This run uses the ASAP7 PDK with modified .lib files. The gates' delay, capacitance and power values were changed, so the results differ from those of the original ASAP7. The other PDK files (.lef, .gds, wire RC) are unchanged.

File: src/rtl/fill_seq_pkg.sv
// Shared types, default geometry and helpers for the frame fill sequencer.
package fill_seq_pkg;

  typedef enum logic [1:0] {
    IDLE,
    FILL,
    WAIT_SWAP
  } state_e;

  // Default geometry: 640x480 screen tiled with 16x16 blocks.
  localparam int unsigned DEF_BLOCKS_X = 40;
  localparam int unsigned DEF_BLOCKS_Y = 30;
  localparam int unsigned DEF_ADDR_W   = 11;
  localparam int unsigned DEF_PIX_W    = 8;

  // True when (x, y) is the bottom-right block of a bx-by-by grid.
  function automatic logic is_last_block(input int unsigned x, input int unsigned y,
                                         input int unsigned bx, input int unsigned by);
    return (x == bx - 1) && (y == by - 1);
  endfunction

endpackage

File: src/rtl/block_scan_counter.sv
// Raster-order block scanner: column, row and running linear address.
// The linear address is a plain incrementing counter, so no y*BLOCKS_X
// multiplier is needed. On the last block the counter holds its value.
module block_scan_counter
  import fill_seq_pkg::*;
#(
  parameter int unsigned BLOCKS_X = DEF_BLOCKS_X,
  parameter int unsigned BLOCKS_Y = DEF_BLOCKS_Y,
  parameter int unsigned ADDR_W   = DEF_ADDR_W
) (
  input  logic              clk,
  input  logic              reset_n,
  input  logic              clear_i,
  input  logic              advance_i,
  output logic [9:0]        x_o,
  output logic [9:0]        y_o,
  output logic [ADDR_W-1:0] addr_o,
  output logic              last_o
);

  localparam int unsigned X_W = (BLOCKS_X > 1) ? $clog2(BLOCKS_X) : 1;
  localparam int unsigned Y_W = (BLOCKS_Y > 1) ? $clog2(BLOCKS_Y) : 1;

  logic [X_W-1:0]    x_q;
  logic [Y_W-1:0]    y_q;
  logic [ADDR_W-1:0] addr_q;

  assign last_o = is_last_block(32'(x_q), 32'(y_q), BLOCKS_X, BLOCKS_Y);

  // Step through blocks in raster order; clear takes priority over advance.
  always_ff @(posedge clk) begin
    // NOTE: reset is synchronous, so it lives inside the clocked branch and
    // the sensitivity list carries only the clock edge.
    if (!reset_n || clear_i) begin
      // NOTE: non-blocking assignments keep every register sampling the
      // pre-edge values, independent of statement order.
      x_q    <= '0;
      y_q    <= '0;
      addr_q <= '0;
    end else if (advance_i && !last_o) begin
      if (x_q == X_W'(BLOCKS_X - 1)) begin
        x_q <= '0;
        y_q <= y_q + Y_W'(1);
      end else begin
        x_q <= x_q + X_W'(1);
      end
      addr_q <= addr_q + ADDR_W'(1);
    end
  end

  assign x_o    = 10'(x_q);
  assign y_o    = 10'(y_q);
  assign addr_o = addr_q;

endmodule

File: src/rtl/frame_fill_sequencer.sv
// Double-buffered block framebuffer fill controller. Renders one frame of
// pattern-generator output into the back RAM, then swaps buffers on vsync.
module frame_fill_sequencer
  import fill_seq_pkg::*;
#(
  parameter int unsigned BLOCKS_X = DEF_BLOCKS_X,
  parameter int unsigned BLOCKS_Y = DEF_BLOCKS_Y,
  parameter int unsigned ADDR_W   = DEF_ADDR_W,
  parameter int unsigned PIX_W    = DEF_PIX_W
) (
  input  logic              clk,
  input  logic              reset_n,
  input  logic              start,
  input  logic              vsync_pulse,
  input  logic [PIX_W-1:0]  pixel_in,
  input  logic              wr_ready,
  output logic [9:0]        x_coord_of_current_block,
  output logic [9:0]        y_coord_of_current_block,
  output logic              which_ram,
  output logic              wr_en,
  output logic [ADDR_W-1:0] wr_addr,
  output logic [PIX_W-1:0]  wr_data,
  output logic              display_ram_sel,
  output logic              busy,
  output logic              frame_done
);

  state_e state_q;
  logic   pending_q;
  logic   display_sel_q;
  logic   which_ram_q;
  logic   busy_q;
  logic   frame_done_q;

  logic   scan_last;
  logic   write_fire;

  // A write completes only when the request meets a RAM grant.
  assign wr_en      = (state_q == FILL);
  assign write_fire = wr_en && wr_ready;

  // Counters are cleared while idle so every fill starts at block (0, 0),
  // and hold their last value through WAIT_SWAP.
  block_scan_counter #(
    .BLOCKS_X (BLOCKS_X),
    .BLOCKS_Y (BLOCKS_Y),
    .ADDR_W   (ADDR_W)
  ) u_scan (
    .clk       (clk),
    .reset_n   (reset_n),
    .clear_i   (state_q == IDLE),
    .advance_i (write_fire),
    .x_o       (x_coord_of_current_block),
    .y_o       (y_coord_of_current_block),
    .addr_o    (wr_addr),
    .last_o    (scan_last)
  );

  // Fill/swap controller with one-deep start queue and buffer toggle.
  always_ff @(posedge clk) begin
    if (!reset_n) begin
      state_q       <= IDLE;
      pending_q     <= 1'b0;
      display_sel_q <= 1'b0;
      which_ram_q   <= 1'b1;
      busy_q        <= 1'b0;
      frame_done_q  <= 1'b0;
    end else begin
      frame_done_q <= 1'b0;
      case (state_q)
        IDLE: begin
          if (start || pending_q) begin
            state_q   <= FILL;
            busy_q    <= 1'b1;
            pending_q <= 1'b0;
          end
        end
        FILL: begin
          if (start) pending_q <= 1'b1;
          if (write_fire && scan_last) state_q <= WAIT_SWAP;
        end
        WAIT_SWAP: begin
          if (start) pending_q <= 1'b1;
          // Swapping only here keeps the displayed buffer stable mid-scan.
          if (vsync_pulse) begin
            display_sel_q <= ~display_sel_q;
            which_ram_q   <= display_sel_q;
            frame_done_q  <= 1'b1;
            busy_q        <= 1'b0;
            state_q       <= IDLE;
          end
        end
        default: begin
          state_q <= IDLE;
          busy_q  <= 1'b0;
        end
      endcase
    end
  end

  assign wr_data         = pixel_in;
  assign which_ram       = which_ram_q;
  assign display_ram_sel = display_sel_q;
  assign busy            = busy_q;
  assign frame_done      = frame_done_q;

endmodule

File: config.mk
export PLATFORM = asap7
export DESIGN_NAME = frame_fill_sequencer
export DESIGN_NICKNAME = d
export VERILOG_FILES = /design/src/rtl/fill_seq_pkg.sv /design/src/rtl/block_scan_counter.sv /design/src/rtl/frame_fill_sequencer.sv
export SDC_FILE = /design/constraint.sdc
export NUM_CORES = 1
export LEC_CHECK = 0
export ABC_CLOCK_PERIOD_IN_PS = 475
export BUFFER_PORTS_ARGS = -buffer_cell BUFx2_ASAP7_75t_R
export CAP_MARGIN = 10
export CORE_MARGIN = 0.75
export CORE_UTILIZATION = 45
export CORNER = TC
export CTS_CLUSTER_DIAMETER = 30
export CTS_CLUSTER_SIZE = 28
export DETAILED_ROUTE_END_ITERATION = 8
export GPL_ROUTABILITY_DRIVEN = 1
export MAX_ROUTING_LAYER = M5
export PLACE_DENSITY = 0.72
export SYNTH_ARGS = -nofsm -noshare
export SYNTH_HDL_FRONTEND = slang
export SYNTH_HIERARCHICAL = 1
export SYNTH_MINIMUM_KEEP_SIZE = 0
export SYNTH_SLANG_ARGS = --single-unit
export TC_NLDM_LIB_FILES = /design/modified/asap7sc7p5t_AO_RVT_TT_nldm_211120.lib /design/modified/asap7sc7p5t_INVBUF_RVT_TT_nldm_220122.lib /design/modified/asap7sc7p5t_OA_RVT_TT_nldm_211120.lib /design/modified/asap7sc7p5t_SIMPLE_RVT_TT_nldm_211120.lib /design/modified/asap7sc7p5t_SEQ_RVT_TT_nldm_220123.lib
File: constraint.sdc
# times in ps, capacitances in fF
create_clock -name clk -period 475 [get_ports clk]
set_input_delay 95 -clock clk [delete_from_list [all_inputs] [get_ports clk]]
set_output_delay 95 -clock clk [all_outputs]
set_load 5 [all_outputs]
File: asap7_excerpts/config.mk
# From asap7/config.mk (excerpt)
# The design's config.mk overrides what is set with ?=.
export DONT_USE_CELLS          = *x1p*_ASAP7* *xp*_ASAP7*
export DONT_USE_CELLS          += SDF* ICG*
export IO_PLACER_H             ?= M4
export IO_PLACER_V             ?= M5
export PLACE_DENSITY ?= 0.60
export MIN_ROUTING_LAYER       ?= M2
export MIN_CLK_ROUTING_LAYER   ?= M4
export MAX_ROUTING_LAYER       ?= M7
File: asap7_excerpts/tech.lef
# From asap7/lef/asap7_tech_1x_201209.lef (excerpt)
LAYER M1
  TYPE ROUTING ;
  DIRECTION VERTICAL ;
  PITCH 0.036 ;
  WIDTH 0.018 ;
END M1
LAYER M2
  TYPE ROUTING ;
  DIRECTION HORIZONTAL ;
  WIDTH 0.018 ;
  PITCH 0.045 0.036 ;
END M2
LAYER M3
  TYPE ROUTING ;
  DIRECTION VERTICAL ;
  PITCH 0.036 ;
  WIDTH 0.018 ;
END M3
LAYER M4
  TYPE ROUTING ;
  DIRECTION HORIZONTAL ;
  PITCH 0.048 ;
  WIDTH 0.024 ;
END M4
LAYER M5
  TYPE ROUTING ;
  DIRECTION VERTICAL ;
  PITCH 0.048 ;
  WIDTH 0.024 ;
END M5
LAYER M6
  TYPE ROUTING ;
  DIRECTION HORIZONTAL ;
  PITCH 0.064 ;
  WIDTH 0.032 ;
END M6
LAYER M7
  TYPE ROUTING ;
  DIRECTION VERTICAL ;
  PITCH 0.064 ;
  WIDTH 0.032 ;
  TYPE ROUTING ;
  DIRECTION VERTICAL ;
END M7
# From asap7/lef/asap7sc7p5t_28_R_1x_220121a.lef (excerpt)
SITE asap7sc7p5t
  CLASS CORE ;
  SIZE 0.054 BY 0.270 ;
END asap7sc7p5t
File: asap7_excerpts/setRC.tcl
# From asap7/setRC.tcl (excerpt)
# kohm/um and fF/um, for estimates until the routed wires are extracted.
set_layer_rc -layer M2 -resistance 4.62311E-02 -capacitance 1.84542E-01
set_layer_rc -layer M3 -resistance 3.63251E-02 -capacitance 1.53955E-01
set_layer_rc -layer M4 -resistance 2.03083E-02 -capacitance 1.89434E-01
set_layer_rc -layer M5 -resistance 1.93005E-02 -capacitance 1.71593E-01
set_layer_rc -layer M6 -resistance 1.18619E-02 -capacitance 1.76146E-01
set_layer_rc -layer M7 -resistance 1.25311E-02 -capacitance 1.47030E-01
set_wire_rc -signal -resistance 3.23151E-02 -capacitance 1.73323E-01
set_wire_rc -clock -resistance 5.13971E-02 -capacitance 1.44549E-01
File: asap7_excerpts/modified/cells.lib
/* modified .lib: these are not the original PDK's values */
/* An excerpt, not the whole library; the values are the modified ones that the flow read. Cells:
   for some kinds of gate, the type with the most total area after synthesis of run 1. Some cells of
   the worst setup path after layout of run 1 are included. Some of that path's arcs have their
   delay table, with only the index points near the path's slews and loads. The other tables are
   samples, cut to their first index points. Units and nominal conditions, the same in each file,
   are given once. Other cells, attributes and tables are omitted. */
/* /design/modified/asap7sc7p5t_AO_RVT_TT_nldm_211120.lib (modified) */
library (asap7sc7p5t_AO_RVT_TT_nldm_211120) {
  delay_model : table_lookup;
  capacitive_load_unit (1,ff);
  leakage_power_unit : "1pW";
  time_unit : "1ps";
  voltage_unit : "1V";
  nom_voltage : 0.7;
  lu_table_template (delay_template_7x7_x1) {
    variable_1 : input_net_transition;
    variable_2 : total_output_net_capacitance;
  }
  cell (AOI21x1_ASAP7_75t_R) {
    area : 0.11664;
    leakage_power () {
      value : 232.335;
    }
    pin (Y) {
      direction : output;
      function : "(!A1 * !B) + (!A2 * !B)";
      max_capacitance : 23.04;
      timing () {
        related_pin : "A1";
        timing_sense : negative_unate;
        timing_type : combinational;
        cell_rise (delay_template_7x7_x1) {
          index_1 ("5, 10");
          index_2 ("0.36, 0.72");
          values ( \
            "5.42783, 6.44291", \
            "6.25634, 7.26178" \
          );
        }
      }
    }
    pin (A1) {
      direction : input;
      capacitance : 0.901141;
      rise_capacitance : 0.890052;
      fall_capacitance : 0.901141;
    }
    pin (A2) {
      direction : input;
      capacitance : 0.780264;
      rise_capacitance : 0.780264;
      fall_capacitance : 0.779597;
    }
    pin (B) {
      direction : input;
      capacitance : 0.91884;
      rise_capacitance : 0.91884;
      fall_capacitance : 0.917244;
    }
  }
}
/* /design/modified/asap7sc7p5t_INVBUF_RVT_TT_nldm_220122.lib (modified) */
library (asap7sc7p5t_INVBUF_RVT_TT_nldm_211120) {
  lu_table_template (delay_template_7x7_x1) {
    variable_1 : input_net_transition;
    variable_2 : total_output_net_capacitance;
  }
  power_lut_template (power_template_7x7_x1) {
    variable_1 : input_transition_time;
    variable_2 : total_output_net_capacitance;
  }
  cell (BUFx2_ASAP7_75t_R) {
    area : 0.0729;
    leakage_power () {
      value : 215.553;
    }
    pin (Y) {
      direction : output;
      function : "A";
      max_capacitance : 92.16;
      timing () {
        related_pin : "A";
        timing_sense : positive_unate;
        timing_type : combinational;
        cell_fall (delay_template_7x7_x1) {
          index_1 ("5, 10");
          index_2 ("2.88, 5.76");
          values ( \
            "18.9356, 23.5668", \
            "20.4377, 25.0695" \
          );
        }
      }
      internal_power () {
        related_pin : "A";
        rise_power (power_template_7x7_x1) {
          index_1 ("5, 10");
          index_2 ("1.44, 2.88");
          values ( \
            "0.137296, 0.143862", \
            "0.134417, 0.140438" \
          );
        }
      }
    }
    pin (A) {
      direction : input;
      capacitance : 0.502222;
      rise_capacitance : 0.502222;
      fall_capacitance : 0.502176;
    }
  }
  cell (INVx1_ASAP7_75t_R) {
    area : 0.04374;
    leakage_power () {
      value : 117.154;
    }
    pin (Y) {
      direction : output;
      function : "!A";
      max_capacitance : 46.08;
    }
    pin (A) {
      direction : input;
      capacitance : 0.421551;
      rise_capacitance : 0.421551;
      fall_capacitance : 0.42136;
    }
  }
  cell (INVx2_ASAP7_75t_R) {
    area : 0.05832;
    pin (Y) {
      direction : output;
      function : "!A";
      max_capacitance : 92.16;
      timing () {
        related_pin : "A";
        timing_sense : negative_unate;
        timing_type : combinational;
        cell_fall (delay_template_7x7_x1) {
          index_1 ("20, 40, 80");
          index_2 ("1.44, 2.88, 5.76");
          values ( \
            "9.69104, 13.1072, 18.2878", \
            "12.7258, 17.4474, 24.4738", \
            "16.6038, 23.1352, 32.9669" \
          );
        }
      }
    }
    pin (A) {
      direction : input;
      capacitance : 0.811111;
      rise_capacitance : 0.811111;
      fall_capacitance : 0.810295;
    }
  }
}
/* /design/modified/asap7sc7p5t_OA_RVT_TT_nldm_211120.lib (modified) */
library (asap7sc7p5t_OA_RVT_TT_nldm_211120) {
  lu_table_template (delay_template_7x7_x1) {
    variable_1 : input_net_transition;
    variable_2 : total_output_net_capacitance;
  }
  power_lut_template (power_template_7x7_x1) {
    variable_1 : input_transition_time;
    variable_2 : total_output_net_capacitance;
  }
  cell (OAI21x1_ASAP7_75t_R) {
    area : 0.11664;
    leakage_power () {
      value : 302.584;
    }
    pin (Y) {
      direction : output;
      function : "(!A1 * !A2) + (!B)";
      max_capacitance : 46.08;
      timing () {
        related_pin : "A1";
        timing_sense : negative_unate;
        timing_type : combinational;
        cell_rise (delay_template_7x7_x1) {
          index_1 ("5, 10, 20");
          index_2 ("0.72, 1.44, 2.88");
          values ( \
            "6.61222, 8.4361, 12.0558", \
            "7.5831, 9.42528, 13.0678", \
            "9.59693, 11.5347, 15.19" \
          );
        }
      }
      internal_power () {
        related_pin : "B";
        when : "(!A1 * A2)";
        rise_power (power_template_7x7_x1) {
          index_1 ("5, 10, 20");
          index_2 ("0.72, 1.44, 2.88");
          values ( \
            "0.187009, 0.189017, 0.192245", \
            "0.181562, 0.185199, 0.186522", \
            "0.179194, 0.180258, 0.184451" \
          );
        }
      }
    }
    pin (A1) {
      direction : input;
      capacitance : 1.17914;
      rise_capacitance : 1.17914;
      fall_capacitance : 1.16287;
    }
    pin (A2) {
      direction : input;
      capacitance : 1.00965;
      rise_capacitance : 1.00965;
      fall_capacitance : 1.00957;
    }
    pin (B) {
      direction : input;
      capacitance : 1.32573;
      rise_capacitance : 1.32346;
      fall_capacitance : 1.32573;
    }
  }
}
/* /design/modified/asap7sc7p5t_SIMPLE_RVT_TT_nldm_211120.lib (modified) */
library (asap7sc7p5t_SIMPLE_RVT_TT_nldm_211120) {
  lu_table_template (delay_template_7x7_x1) {
    variable_1 : input_net_transition;
    variable_2 : total_output_net_capacitance;
  }
  cell (AND2x2_ASAP7_75t_R) {
    area : 0.08748;
    pin (Y) {
      direction : output;
      function : "(A * B)";
      max_capacitance : 92.16;
      timing () {
        related_pin : "A";
        timing_sense : positive_unate;
        timing_type : combinational;
        cell_fall (delay_template_7x7_x1) {
          index_1 ("10, 20, 40");
          index_2 ("1.44, 2.88, 5.76");
          values ( \
            "14.1213, 16.2199, 19.6269", \
            "16.5227, 18.5455, 21.9755", \
            "20.8391, 22.9201, 26.3839" \
          );
        }
      }
    }
    pin (A) {
      direction : input;
      capacitance : 0.434993;
      rise_capacitance : 0.434993;
      fall_capacitance : 0.423093;
    }
    pin (B) {
      direction : input;
      capacitance : 0.47369;
      rise_capacitance : 0.473422;
      fall_capacitance : 0.47369;
    }
  }
  cell (AND3x1_ASAP7_75t_R) {
    area : 0.08748;
    leakage_power () {
      value : 145.094;
    }
    pin (Y) {
      direction : output;
      function : "(A * B * C)";
      max_capacitance : 46.08;
    }
    pin (A) {
      direction : input;
      capacitance : 0.53078;
      rise_capacitance : 0.530192;
      fall_capacitance : 0.53078;
    }
    pin (B) {
      direction : input;
      capacitance : 0.497714;
      rise_capacitance : 0.497714;
      fall_capacitance : 0.486991;
    }
    pin (C) {
      direction : input;
      capacitance : 0.497061;
      rise_capacitance : 0.497061;
      fall_capacitance : 0.485349;
    }
  }
  cell (NAND2x1_ASAP7_75t_R) {
    area : 0.08748;
    leakage_power () {
      value : 121.343;
    }
    pin (Y) {
      direction : output;
      function : "(!A) + (!B)";
      max_capacitance : 46.08;
      timing () {
        related_pin : "A";
        timing_sense : negative_unate;
        timing_type : combinational;
        cell_rise (delay_template_7x7_x1) {
          index_1 ("5, 10, 20");
          index_2 ("0.72, 1.44, 2.88");
          values ( \
            "9.23562, 11.8738, 17.0193", \
            "10.7623, 13.4871, 18.6154", \
            "14.0181, 16.6915, 21.8834" \
          );
        }
      }
    }
    pin (A) {
      direction : input;
      capacitance : 0.92087;
      rise_capacitance : 0.92087;
      fall_capacitance : 0.887193;
    }
    pin (B) {
      direction : input;
      capacitance : 0.921008;
      rise_capacitance : 0.919624;
      fall_capacitance : 0.921008;
    }
  }
  cell (NOR3x1_ASAP7_75t_R) {
    area : 0.16038;
    leakage_power () {
      value : 101.181;
    }
    pin (Y) {
      direction : output;
      function : "(!A * !B * !C)";
      max_capacitance : 46.08;
      timing () {
        related_pin : "A";
        timing_sense : negative_unate;
        timing_type : combinational;
        cell_rise (delay_template_7x7_x1) {
          index_1 ("5, 10");
          index_2 ("0.72, 1.44, 2.88");
          values ( \
            "5.77291, 7.65519, 11.3115", \
            "6.62136, 8.55584, 12.185" \
          );
        }
      }
    }
    pin (A) {
      direction : input;
      capacitance : 1.18426;
      rise_capacitance : 1.18426;
      fall_capacitance : 1.18148;
    }
    pin (B) {
      direction : input;
      capacitance : 1.15039;
      rise_capacitance : 1.10427;
      fall_capacitance : 1.15039;
    }
    pin (C) {
      direction : input;
      capacitance : 1.11168;
      rise_capacitance : 1.06069;
      fall_capacitance : 1.11168;
    }
  }
  cell (OR5x1_ASAP7_75t_R) {
    area : 0.11664;
    leakage_power () {
      value : 103.71;
    }
    pin (Y) {
      direction : output;
      function : "(A) + (B) + (C) + (D) + (E)";
      max_capacitance : 46.08;
      timing () {
        related_pin : "A";
        timing_sense : positive_unate;
        timing_type : combinational;
        cell_rise (delay_template_7x7_x1) {
          index_1 ("5, 10, 20");
          index_2 ("0.72, 1.44");
          values ( \
            "13.0676, 15.6246", \
            "14.4356, 16.9724", \
            "17.0502, 19.568" \
          );
        }
      }
    }
    pin (A) {
      direction : input;
      capacitance : 0.537327;
      rise_capacitance : 0.537327;
      fall_capacitance : 0.535909;
    }
    pin (B) {
      direction : input;
      capacitance : 0.488454;
      rise_capacitance : 0.476482;
      fall_capacitance : 0.488454;
    }
    pin (C) {
      direction : input;
      capacitance : 0.486726;
      rise_capacitance : 0.474412;
      fall_capacitance : 0.486726;
    }
    pin (D) {
      direction : input;
      capacitance : 0.487381;
      rise_capacitance : 0.475323;
      fall_capacitance : 0.487381;
    }
    pin (E) {
      direction : input;
      capacitance : 0.526182;
      rise_capacitance : 0.513249;
      fall_capacitance : 0.526182;
    }
  }
  cell (TIELOx1_ASAP7_75t_R) {
    area : 0.04374;
    leakage_power () {
      value : 3.75819;
    }
    pin (L) {
      direction : output;
      function : "0";
    }
  }
  cell (XNOR2x1_ASAP7_75t_R) {
    area : 0.17496;
    leakage_power () {
      value : 394.992;
    }
    pin (Y) {
      direction : output;
      function : "(A * B) + (!A * !B)";
      max_capacitance : 46.08;
      timing () {
        related_pin : "A";
        timing_sense : positive_unate;
        timing_type : combinational;
        when : "B";
        cell_rise (delay_template_7x7_x1) {
          index_1 ("5, 10");
          index_2 ("0.72, 1.44, 2.88");
          values ( \
            "21.1569, 23.542, 27.3477", \
            "22.7326, 25.0127, 28.906" \
          );
        }
      }
    }
    pin (A) {
      direction : input;
      capacitance : 1.53476;
      rise_capacitance : 1.50122;
      fall_capacitance : 1.53476;
    }
    pin (B) {
      direction : input;
      capacitance : 1.53151;
      rise_capacitance : 1.52049;
      fall_capacitance : 1.53151;
    }
  }
}
/* /design/modified/asap7sc7p5t_SEQ_RVT_TT_nldm_220123.lib (modified) */
library (asap7sc7p5t_SEQ_RVT_TT_nldm_220123) {
  lu_table_template (delay_template_7x7) {
    variable_1 : input_net_transition;
    variable_2 : total_output_net_capacitance;
  }
  power_lut_template (passive_power_template_7x1) {
    variable_1 : input_transition_time;
  }
  cell (DFFHQNx1_ASAP7_75t_R) {
    area : 0.2916;
    leakage_power () {
      value : 362.984;
    }
    pin (QN) {
      direction : output;
      function : "IQN";
      max_capacitance : 46.08;
      timing () {
        related_pin : "CLK";
        timing_sense : non_unate;
        timing_type : rising_edge;
        cell_rise (delay_template_7x7) {
          index_1 ("20, 40, 80");
          index_2 ("5.76, 11.52");
          values ( \
            "81.1132, 105.693", \
            "86.7338, 111.328", \
            "94.4686, 119.057" \
          );
        }
      }
    }
    pin (CLK) {
      direction : input;
      capacitance : 0.389284;
      rise_capacitance : 0.389063;
      fall_capacitance : 0.389284;
      internal_power () {
        when : "(!D * !QN)";
        fall_power (passive_power_template_7x1) {
          index_1 ("5, 10");
          values ( \
            "0.332825, 0.330835" \
          );
        }
      }
    }
    pin (D) {
      direction : input;
      capacitance : 0.458234;
      rise_capacitance : 0.458234;
      fall_capacitance : 0.455679;
    }
    ff (IQN,IQNN) {
      clocked_on : "CLK";
      next_state : "!D";
    }
  }
}
(results with the modified .lib)
* Use of the excerpt's cells after synthesis of run 1
** Instances and area
- DFFHQNx1 :: number 29, total area 8.456 um^2
- BUFx2 :: number 21, total area 1.531 um^2
- OAI21x1 :: number 13, total area 1.516 um^2
- INVx1 :: number 32, total area 1.400 um^2
- AND3x1 :: number 14, total area 1.225 um^2
- OR5x1 :: number 8, total area 0.933 um^2
- NAND2x1 :: number 9, total area 0.787 um^2
- AOI21x1 :: number 5, total area 0.583 um^2
- AND2x2 :: number 5, total area 0.437 um^2
- NOR3x1 :: number 2, total area 0.321 um^2
- INVx2 :: number 4, total area 0.233 um^2
- XNOR2x1 :: number 1, total area 0.175 um^2
- TIELOx1 :: number 1, total area 0.044 um^2
- types not in the excerpt (14) :: number 55, total area 5.934 um^2
- total :: number 199, total area 23.576 um^2

* Worst setup path after layout of run 1, arc by arc
With extracted wires. A load is pins plus wire; the timer also models wire resistance, so a delay can differ from the table's value at that load.
** Launch
- Kind :: register to output
- Launch clock arrival :: 41.6 ps
** Arc by arc
- DFFHQNx1 :: arc CLK->QN, edge in and out rise->rise, wire delay to the input 0.0 ps, input transition 23.3 ps, fanout 8, load capacitance 6.96 fF, cell delay 86.8 ps
- INVx2 :: arc A->Y, edge in and out rise->fall, wire delay to the input 0.7 ps, input transition 76.2 ps, fanout 4, load capacitance 2.73 fF, cell delay 21.9 ps
- AND2x2 :: arc A->Y, edge in and out fall->fall, wire delay to the input 0.2 ps, input transition 25.6 ps, fanout 1, load capacitance 0.53 fF, cell delay 16.5 ps
- BUFx2 :: arc A->Y, edge in and out fall->fall, wire delay to the input 0.0 ps, input transition 5.9 ps, fanout 1, load capacitance 5.21 fF, cell delay 22.6 ps
** At the end point
- Arrival :: 190.7 ps
- Data required time :: 380.0 ps
- Slack :: 189.3 ps

(results with the modified .lib)
==> results of run 1 <==
[per-layer routing]
metal	vias up	global-route usage
M7	-	-
M6	0	-
M5	0	0.0310
M4	41	0.0268
M3	91	0.113
M2	855	0.149
M1	674	-
[worst max-delay path, stage by stage (launching register included)]
cell and delay, ps:
DFFHQNx1 87, INVx2 22, AND2x2 16, BUFx2 23
[path summary, 6_finish.rpt]
kind / startpoint / end / slack, ps / cells after the start
hold reg to reg: pending_q / pending_q / 52 / 1
hold / removal: pending_q / pending_q / 52 / 1
setup / recovery: state_q[0] / wr_en / 189 / 3
setup reg to reg: u_scan/x_q[0] / u_scan/addr_o[9] / 198 / 5
[power by group]
group          internal [W]   total, W  switching (W)
clock network     0.0000226  0.0000451      0.0000225
logic            0.00000255  0.0000118     0.00000921
registers         0.0000424  0.0000434     0.00000101
total             0.0000675   0.000100      0.0000328
[placed cells by master (no fill, tap or decap), types with 3 or more instances in the layout]
master,n
OR3x1,9
OAI21x1,13
OA21x2,8
INVx2,4
AND3x1,14
TIELOx1,9
DFFHQNx1,29
OR5x1,8
BUFx2,36
AOI21x1,5
AO21x1,5
OR2x2,4
AND2x2,5
INVx1,33
OA211x2,10
NAND2x1,9
AND4x1,3
[kinds of logic after synthesis]
family	Yosys count	synth area share
other	1	0.00186
XOR/XNOR	2	0.0142
AND/OR/NAND/NOR	61	0.252
buffers and inverters	64	0.174
AO/OA/AOI/OAI	42	0.199
flip-flops	29	0.359
[registers in the layout, summed over array words and instances, names as in the netlist]
| register | count |
|---|---|
| u_scan/addr_o | 11 |
| u_scan/x_q | 6 |
| u_scan/y_q | 5 |
| state_q | 2 |
| busy | 1 |
| display_ram_sel | 1 |
| frame_done | 1 |
| pending_q | 1 |
| which_ram | 1 |
[final cells by class]
cell class                 instances  area (um2)  share of cell area
tie                                9       0.394              0.0151
tap                               52        1.52              0.0581
inverter                          37        1.71              0.0653
sequential                        29        8.46               0.324
timing repair buffer              31        2.26              0.0865
clock buffer                       7       0.773              0.0296
multi-input combinational        105        11.0               0.420
clock inverter                     1      0.0437             0.00168
[stage by stage]
stage               setup WS, ps  std cells  hold WS, ps
global placement             201        263         50.2
detailed placement           197        263         52.1
global route                 178        271         54.3
CTS                          189        271         51.7
floorplan                    242        207         48.6
finish                       189        271         51.6
==> out/qor.txt, run 1 <==
Remaining Overflow, GRT -> 0
root buffer cell -> BUFx2
fin. max-slew vios -> 0
#FFs+latches synth -> 29
Port-buffer cells -> 31
WS Path Type -> flip-flop to output pin
M2 Routed Length -> 167 um
Worst Path Required -> 380 ps
Residual DRC -> 0
Worst Path Max Fanout -> 8
DR pass1 iterations -> 2
Max-Cap Viols -> 0
share of post-route cells with drive strength above 1 -> 0.333
post-DP HPWL -> 288 um
commonest cells in the netlist -> INVx1, DFFHQNx1, BUFx2, AND3x1, OAI21x1
most used flip-flop cell after synthesis -> DFFHQNx1
synthesized cell area -> 23.6 um2
Worst setup EP type -> output pin
Distinct cells, synth -> 27
clock skew -> 3.12 ps
WP data arrival -> 191 ps
post-route cell area -> 26.1 um2
WL/cell -> 1.42 um
Core Util, Final -> 0.518
Avg Cell Area, Syn -> 0.118 um2
CTS tree -> done
final worst path period share -> 0.602
# IOs -> 57
ys async rst share -> 0
Initial Util -> 0.468
nets -> 231
f_max -> 3.50 GHz
wire length on M3 -> 166 um
Startpoint Class -> flip-flop
top-area cell type share of the netlist area -> 0.359
yosys warns -> 33
area leader, netlist -> DFFHQNx1
n_diodes -> 0
Die ar. -> 76.4 um2
PD cells -> 3840 nW/um2
Post-CTS Setup Bufs -> 0
post-layout min period -> 286 ps
most frequent cell after synthesis -> INVx1
worst skew pair latency -> 42 ps
CTS Buf Count -> 5
Cells after Synth -> 199
wire length on M4 -> 30 um
# rows -> 26
final hold viol count -> 0
vias per inst -> 6.13
first-pass GRT wire length -> 643 um
vias in the first global route -> 1,535
sequential fraction of the synthesis area -> 0.359
Max clock buf depth -> 2
Least-Margin Pin Slew -> 96.1 ps
initial DRC count -> 33
P_leak -> 40.8 nW
synth-to-layout area growth -> 10.8%
RSZ-0062 raised after global routing -> false
DR vias -> 1,661
Post-Place Cell Area -> 25.3 um2
gpl congestion -> 0.548
largest net degree at the start of global routing -> 21
Worst VDD drop -> 0.000836 V
Routed Antenna Nets -> 0
total power -> 0.000100 W
max_slew headroom -> 0.700
Horiz. Die Dim -> 8.74 um
H-tree levels -> 2
status -> completed
area of the core -> 50.4 um2
PostCTS Resize Cnt -> 0
die height -> 8.74 um
endpoints failing setup -> 0
highest layer used for signal routing -> M5
fillers -> 292
Routed WL -> 385 um
Hold/Removal Path Class -> flip-flop to flip-flop
hold_buf cts -> 0
clock sinks -> 29
clock slew at reported path FFs -> 23 ps
setup TNS after final layout -> 0 ps
Synth area leaders -> DFFHQNx1, BUFx2, OAI21x1
gr usage total -> 0.0844
Power figures use the tool's default switching activity.
==> inputs of run 2 (changes only) <==
--- a/config.mk
+++ b/config.mk
@@ -5,7 +5,8 @@
 export SDC_FILE = /design/constraint.sdc
 export NUM_CORES = 1
 export LEC_CHECK = 0
-export ABC_CLOCK_PERIOD_IN_PS = 475
+export ABC_AREA = 1
+export ABC_CLOCK_PERIOD_IN_PS = 290
 export BUFFER_PORTS_ARGS = -buffer_cell BUFx2_ASAP7_75t_R
 export CAP_MARGIN = 10
 export CORE_MARGIN = 0.75
@@ -16,7 +17,7 @@
 export DETAILED_ROUTE_END_ITERATION = 8
 export GPL_ROUTABILITY_DRIVEN = 1
 export MAX_ROUTING_LAYER = M5
-export PLACE_DENSITY = 0.72
+export PLACE_DENSITY = 0.71
 export SYNTH_ARGS = -nofsm -noshare
 export SYNTH_HDL_FRONTEND = slang
 export SYNTH_HIERARCHICAL = 1
==> constraint.sdc (replaced) <==
# times in ps, capacitances in fF
create_clock -name clk -period 290 [get_ports clk]
set_input_delay 58 -clock clk [delete_from_list [all_inputs] [get_ports clk]]
set_output_delay 58 -clock clk [all_outputs]
set_load 5 [all_outputs]
(results with the modified .lib)
==> run 2 against run 1 <==
Final cell count is 15% higher. Synthesized area grew 13%. Clock power rose by 37%. Sequential share of layout area fell by 4.1 points. Largest cell class unchanged. Largest power group is now sequential cells. Global-route usage is 0.38 points lower. Highest routed layer unchanged.
==> out/qor.txt, run 2 <==
Max clock buf depth -> 2
M4 Use GR -> 0.0292
largest net degree at the start of global routing -> 19
WS Path Type -> flip-flop to flip-flop
Initial Util -> 0.459
root buffer cell -> BUFx2
die height -> 9.19 um
most frequent cell after synthesis -> INVx1
combinational share of power -> 0.315
CTS Buf Count -> 5
P_leak -> 43.8 nW
Hold/Removal Path Class -> input port to flip-flop
max_slew headroom -> 0.725
PostCTS Resize Cnt -> 0
clock sinks -> 29
CP max stage cell -> DFFHQNx1
Worst R2R End -> u_scan/addr_o[4]
Startpoint Class -> flip-flop
# IOs -> 57
Final Instance Count excl. Fillers -> 313
Post-Place Cell Area -> 29.2 um2
WL/cell -> 1.27 um
Die ar. -> 84.4 um2
Worst Path Max Fanout -> 11
Residual DRC -> 0
setup slack after layout -> 56.0 ps
post-layout min period -> 234 ps
ys async rst share -> 0
f_max -> 4.27 GHz
Avg Cell Area, Syn -> 0.116 um2
Horiz. Die Dim -> 9.19 um
post-route cell area -> 29.9 um2
P_int -> 0.000113 W
placed insts -> 305
DR vias -> 1,743
Synth area leaders -> DFFHQNx1, AOI21x1, NOR2x1
total power -> 0.000200 W
Worst setup EP type -> flip-flop
Setup crit end -> u_scan/addr_o[4]
Sw Share -> 0.435
Distinct cells, synth -> 30
synth-to-layout area growth -> 12.5%
area leader, netlist -> DFFHQNx1
final hold viol count -> 0
vias in the first global route -> 1,694
pre-CTS setup slack -> 53.9 ps
top-area cell type share of the netlist area -> 0.318
nets -> 269
endpoints failing setup -> 0
synthesized cell area -> 26.6 um2
wire length on M3 -> 183 um
M3 Track Usage GR -> 0.113
commonest cells in the netlist -> INVx1, DFFHQNx1, NOR2x1, AOI21x1, BUFx2
post-DP HPWL -> 317 um
status -> completed
#FFs+latches synth -> 29
Least-Margin Pin Slew -> 88.0 ps
Clk pwr share -> 0.308
n_diodes -> 0
Worst Path Required -> 328 ps
RR Startpoint -> state_q[0]
initial DRC count -> 20
clock slew at reported path FFs -> 24 ps
CP max stage delay -> 65 ps
Cells after Synth -> 229
HP Start -> vsync_pulse
gr usage total -> 0.0806
setup TNS after final layout -> 0 ps
share of post-route cells with drive strength above 1 -> 0.304
Port-buffer cells -> 31
GR peak layer -> M2
area of the core -> 58.0 um2
most used flip-flop cell after synthesis -> DFFHQNx1
Worst VDD drop -> 0.00127 V
DR pass1 iterations -> 3
Post-CTS Setup Bufs -> 0
most common cell after layout, fill and taps aside -> BUFx2
# rows -> 28
M2 Routed Length -> 167 um
final worst path period share -> 0.807
r2r setup slk -> 56 ps
hold_buf cts -> 0
fin. max-slew vios -> 0
PD cells -> 6690 nW/um2
max FFs per register -> 11
Routed Antenna Nets -> 0
crit path from -> state_q[0]
M2 Use GR -> 0.136
Worst R2R Path Depth -> 7
Hold Path Depth -> 2
crit-path most repeated cell -> AND3x1
WP data arrival -> 272 ps
H-tree levels -> 2
vias per inst -> 5.57
Sequential Power Share -> 0.377
sequential fraction of the synthesis area -> 0.318
worst skew pair latency -> 42 ps
wire length on M4 -> 26 um
worst-path cell chain -> INVx2, AND3x1, INVx1, AOI21x1, BUFx3, AND3x1, NOR2x1
Routed WL -> 398 um
sw power -> 0.0000870 W
yosys warns -> 33
clock skew -> 4.14 ps
commonest non-fill, non-tap cells in the layout -> BUFx2, INVx1, NOR2x1, DFFHQNx1, AOI21x1
Remaining Overflow, GRT -> 0
RSZ-0062 raised after global routing -> false
Max-Cap Viols -> 0
CTS tree -> done
gpl congestion -> 0.599
first-pass GRT wire length -> 702 um
[run 2: cell types whose count changed after synthesis, sizes merged, moves of 7 or more]
cell / delta
NOR2: +30
AOI21: +23
OA211: -10
INV: +8
OR3: -8
OR5: -8
AND2: +7
[run 2: per-stage QoR]
stage                     hold WS [ps]   util
after floorplan                   50.7      -
after global placement            52.6  0.505
after detailed placement          53.4  0.505
after CTS                         22.9  0.516
after global routing              21.4  0.516
final                             24.0  0.516
[run 2: final cells by class]
| cell class | count | area, um2 |
|---|---|---|
| clock buffer | 6 | 0.539 |
| clock inverter | 2 | 0.131 |
| fill | 334 | 28.1 |
| inverter | 45 | 2.29 |
| multi-input combinational | 133 | 14.0 |
| sequential | 29 | 8.46 |
| tap | 56 | 1.63 |
| tie | 9 | 0.394 |
| timing repair buffer | 33 | 2.43 |
[run 2: metal layers]
layer | part of all wire | vias to the layer above
M5 | 0.053 | 0
M4 | 0.065 | 43
M7 | 0 | -
M6 | 0 | 0
M3 | 0.46 | 60
M1 | - | 746
M2 | 0.42 | 894
[run 2: critical path, delay by kind of cell, from the launching register on]
family / cells / cell delay, ps
AOI/OAI and AO/OA: 1 / 37
buffers and inverters: 3 / 78
and+or+nand+nor: 3 / 46
DFF: 1 / 65
[run 2: cell families (layout without fill, tap and decap cells)]
logic type,after synthesis,in the layout,synth area share
simple gates,78,78,0.288
buf+inv,66,86,0.152
flops,29,29,0.318
xor+xnor,2,2,0.0121
compound gates,53,53,0.228
other cells,1,9,0.00164
[run 2: power groups by stage]
stage	clock network, W	logic (W)	registers [W]
floorplan	0	0.0000640	0.0000783
global placement	0	0.0000630	0.0000784
detailed placement	0	0.0000634	0.0000785
CTS	0.0000628	0.0000637	0.0000756
global route	0.0000665	0.0000674	0.0000758
finish	0.0000616	0.0000631	0.0000755
[run 2: how the worst min path moves through the flow]
stage	slack, ps	endpoint
after floorplan	51	u_scan/x_q[0]
after global placement	53	u_scan/x_q[0]
after detailed placement	53	u_scan/x_q[0]
after CTS	23	frame_done
after global routing	21	frame_done
final	24	frame_done
==> inputs of run 3 (changes only) <==
--- a/config.mk
+++ b/config.mk
@@ -6,7 +6,7 @@
 export NUM_CORES = 1
 export LEC_CHECK = 0
 export ABC_AREA = 1
-export ABC_CLOCK_PERIOD_IN_PS = 290
+export ABC_CLOCK_PERIOD_IN_PS = 230
 export BUFFER_PORTS_ARGS = -buffer_cell BUFx2_ASAP7_75t_R
 export CAP_MARGIN = 10
 export CORE_MARGIN = 0.75
==> constraint.sdc (replaced) <==
# times in ps, capacitances in fF
create_clock -name clk -period 230 [get_ports clk]
set_input_delay 46 -clock clk [delete_from_list [all_inputs] [get_ports clk]]
set_output_delay 46 -clock clk [all_outputs]
set_load 5 [all_outputs]
(results with the modified .lib)
==> run 3 against run 2 <==
Worst hold slack got worse by 10 ps. Largest cell class unchanged. Combinational power rose by 40%. Clock skew fell by 0.72 ps. Final cell count rose by 1.9%. Critical path depth fell by 2. Worst setup slack got worse by 45 ps. Power rose by 29%. Via count rose by 2.1%. Sequential share of layout area fell by 0.57 points.
==> out/qor.txt, run 3 (synthesis results as in run 2) <==
status -> completed
clock skew -> 3.43 ps
vias per inst -> 5.58
Least-Margin Pin Slew -> 85.2 ps
largest net degree at the start of global routing -> 19
P_leak -> 45.7 nW
Startpoint Class -> flip-flop
final hold viol count -> 0
synth-to-layout area growth -> 14.8%
max FFs per register -> 11
worst-path cell chain -> INVx2, BUFx3, NAND2x2, INVx1, BUFx3
RSZ-0062 raised after global routing -> false
root buffer cell -> BUFx2
crit path from -> state_q[0]
f_max -> 4.56 GHz
Worst VDD drop -> 0.00279 V
Remaining Overflow, GRT -> 0
Hold/Removal Path Class -> input port to flip-flop
H-tree levels -> 2
hold slack -> 13.8 ps
worst skew pair latency -> 41 ps
Die ar. -> 84.4 um2
Worst R2R Path Depth -> 7
final worst path period share -> 0.953
Port-buffer cells -> 31
setup TNS after final layout -> 0 ps
area of the core -> 58.0 um2
Worst setup EP type -> output pin
post-DP HPWL -> 325 um
WL/cell -> 1.31 um
share of post-route cells with drive strength above 1 -> 0.323
Routed WL -> 418 um
Initial Util -> 0.459
DR pass1 iterations -> 2
CP max stage cell -> DFFHQNx1
commonest non-fill, non-tap cells in the layout -> BUFx2, INVx1, NOR2x1, DFFHQNx1, AOI21x1
PD cells -> 8460 nW/um2
HP Start -> vsync_pulse
WS Path Type -> flip-flop to output pin
initial DRC count -> 41
gr usage total -> 0.0842
die height -> 9.19 um
placed insts -> 310
Residual DRC -> 0
Routed Antenna Nets -> 0
# rows -> 28
max_slew headroom -> 0.734
RR Startpoint -> u_scan/x_q[0]
fin. max-slew vios -> 0
endpoints failing setup -> 0
Hold Path Depth -> 2
gpl congestion -> 0.589
Max-Cap Viols -> 0
WP data arrival -> 173 ps
vias in the first global route -> 1,779
first-pass GRT wire length -> 719 um
n_diodes -> 0
Worst Path Required -> 184 ps
Worst Path Max Fanout -> 3
CTS tree -> done
crit-path most repeated cell -> BUFx3
most common cell after layout, fill and taps aside -> BUFx2
clock sinks -> 29
DR vias -> 1,779
post-layout min period -> 219 ps
clock slew at reported path FFs -> 22 ps
CP max stage delay -> 61 ps
Horiz. Die Dim -> 9.19 um
Final Instance Count excl. Fillers -> 319
nets -> 277
CTS Buf Count -> 5
Max clock buf depth -> 2
# IOs -> 57
run 3: power by group:
group,internal [W],switching (W)
Combinational,0.0000257,0.0000624
Clock,0.0000320,0.0000431
Sequential,0.0000922,0.00000292
run 3: metrics by stage:
| stage | total power, W | util | cell area, um2 | setup WS [ps] |
|---|---|---|---|---|
| floorplan | 0.000179 | - | 26.9 | 37.6 |
| global placement | 0.000182 | 0.512 | 29.7 | 31.1 |
| detailed placement | 0.000182 | 0.512 | 29.7 | 26.5 |
| CTS | 0.000257 | 0.523 | 30.3 | 5.05 |
| global route | 0.000269 | 0.527 | 30.5 | 1.92 |
| finish | 0.000258 | 0.527 | 30.5 | 10.7 |
run 3: repair_timing:
| action | CTS | global route |
|---|---|---|
| setup buffers | 1 | 2 |
| endpoints found under the setup margin | 1 | 1 |
| hold buffers | 0 | 0 |
| gates resized for setup | 0 | 1 |
| pin swaps | 0 | 1 |
run 3: path summary, 6_finish.rpt:
kind	to	slack, ps
min reg2reg	u_scan/x_q[0]	53
max reg2reg	u_scan/addr_o[1]	26
max	wr_en	11
min	frame_done	14
run 3: critical path, delay by kind of cell, from the launching register on:
family | cells | cell delay (ps)
buf+inv | 4 | 58
flops | 1 | 61
simple gates | 1 | 12
run 3: per-layer routing:
layer	track usage	vias up	wire length (um)
M5	0.0317	0	23
M6	-	0	0
M2	0.136	895	169
M1	-	760	-
M4	0.0278	47	31
M7	-	-	0
M3	0.122	77	194
run 3: layout make-up:
type,count,area (um2)
clock buffers,6,0.569
fillers,334,27.4
inverters,45,2.29
multi-input cells,133,14.0
flip-flops and latches,29,8.46
well taps,56,1.63
tie cells,9,0.394
repair buffers,41,3.15
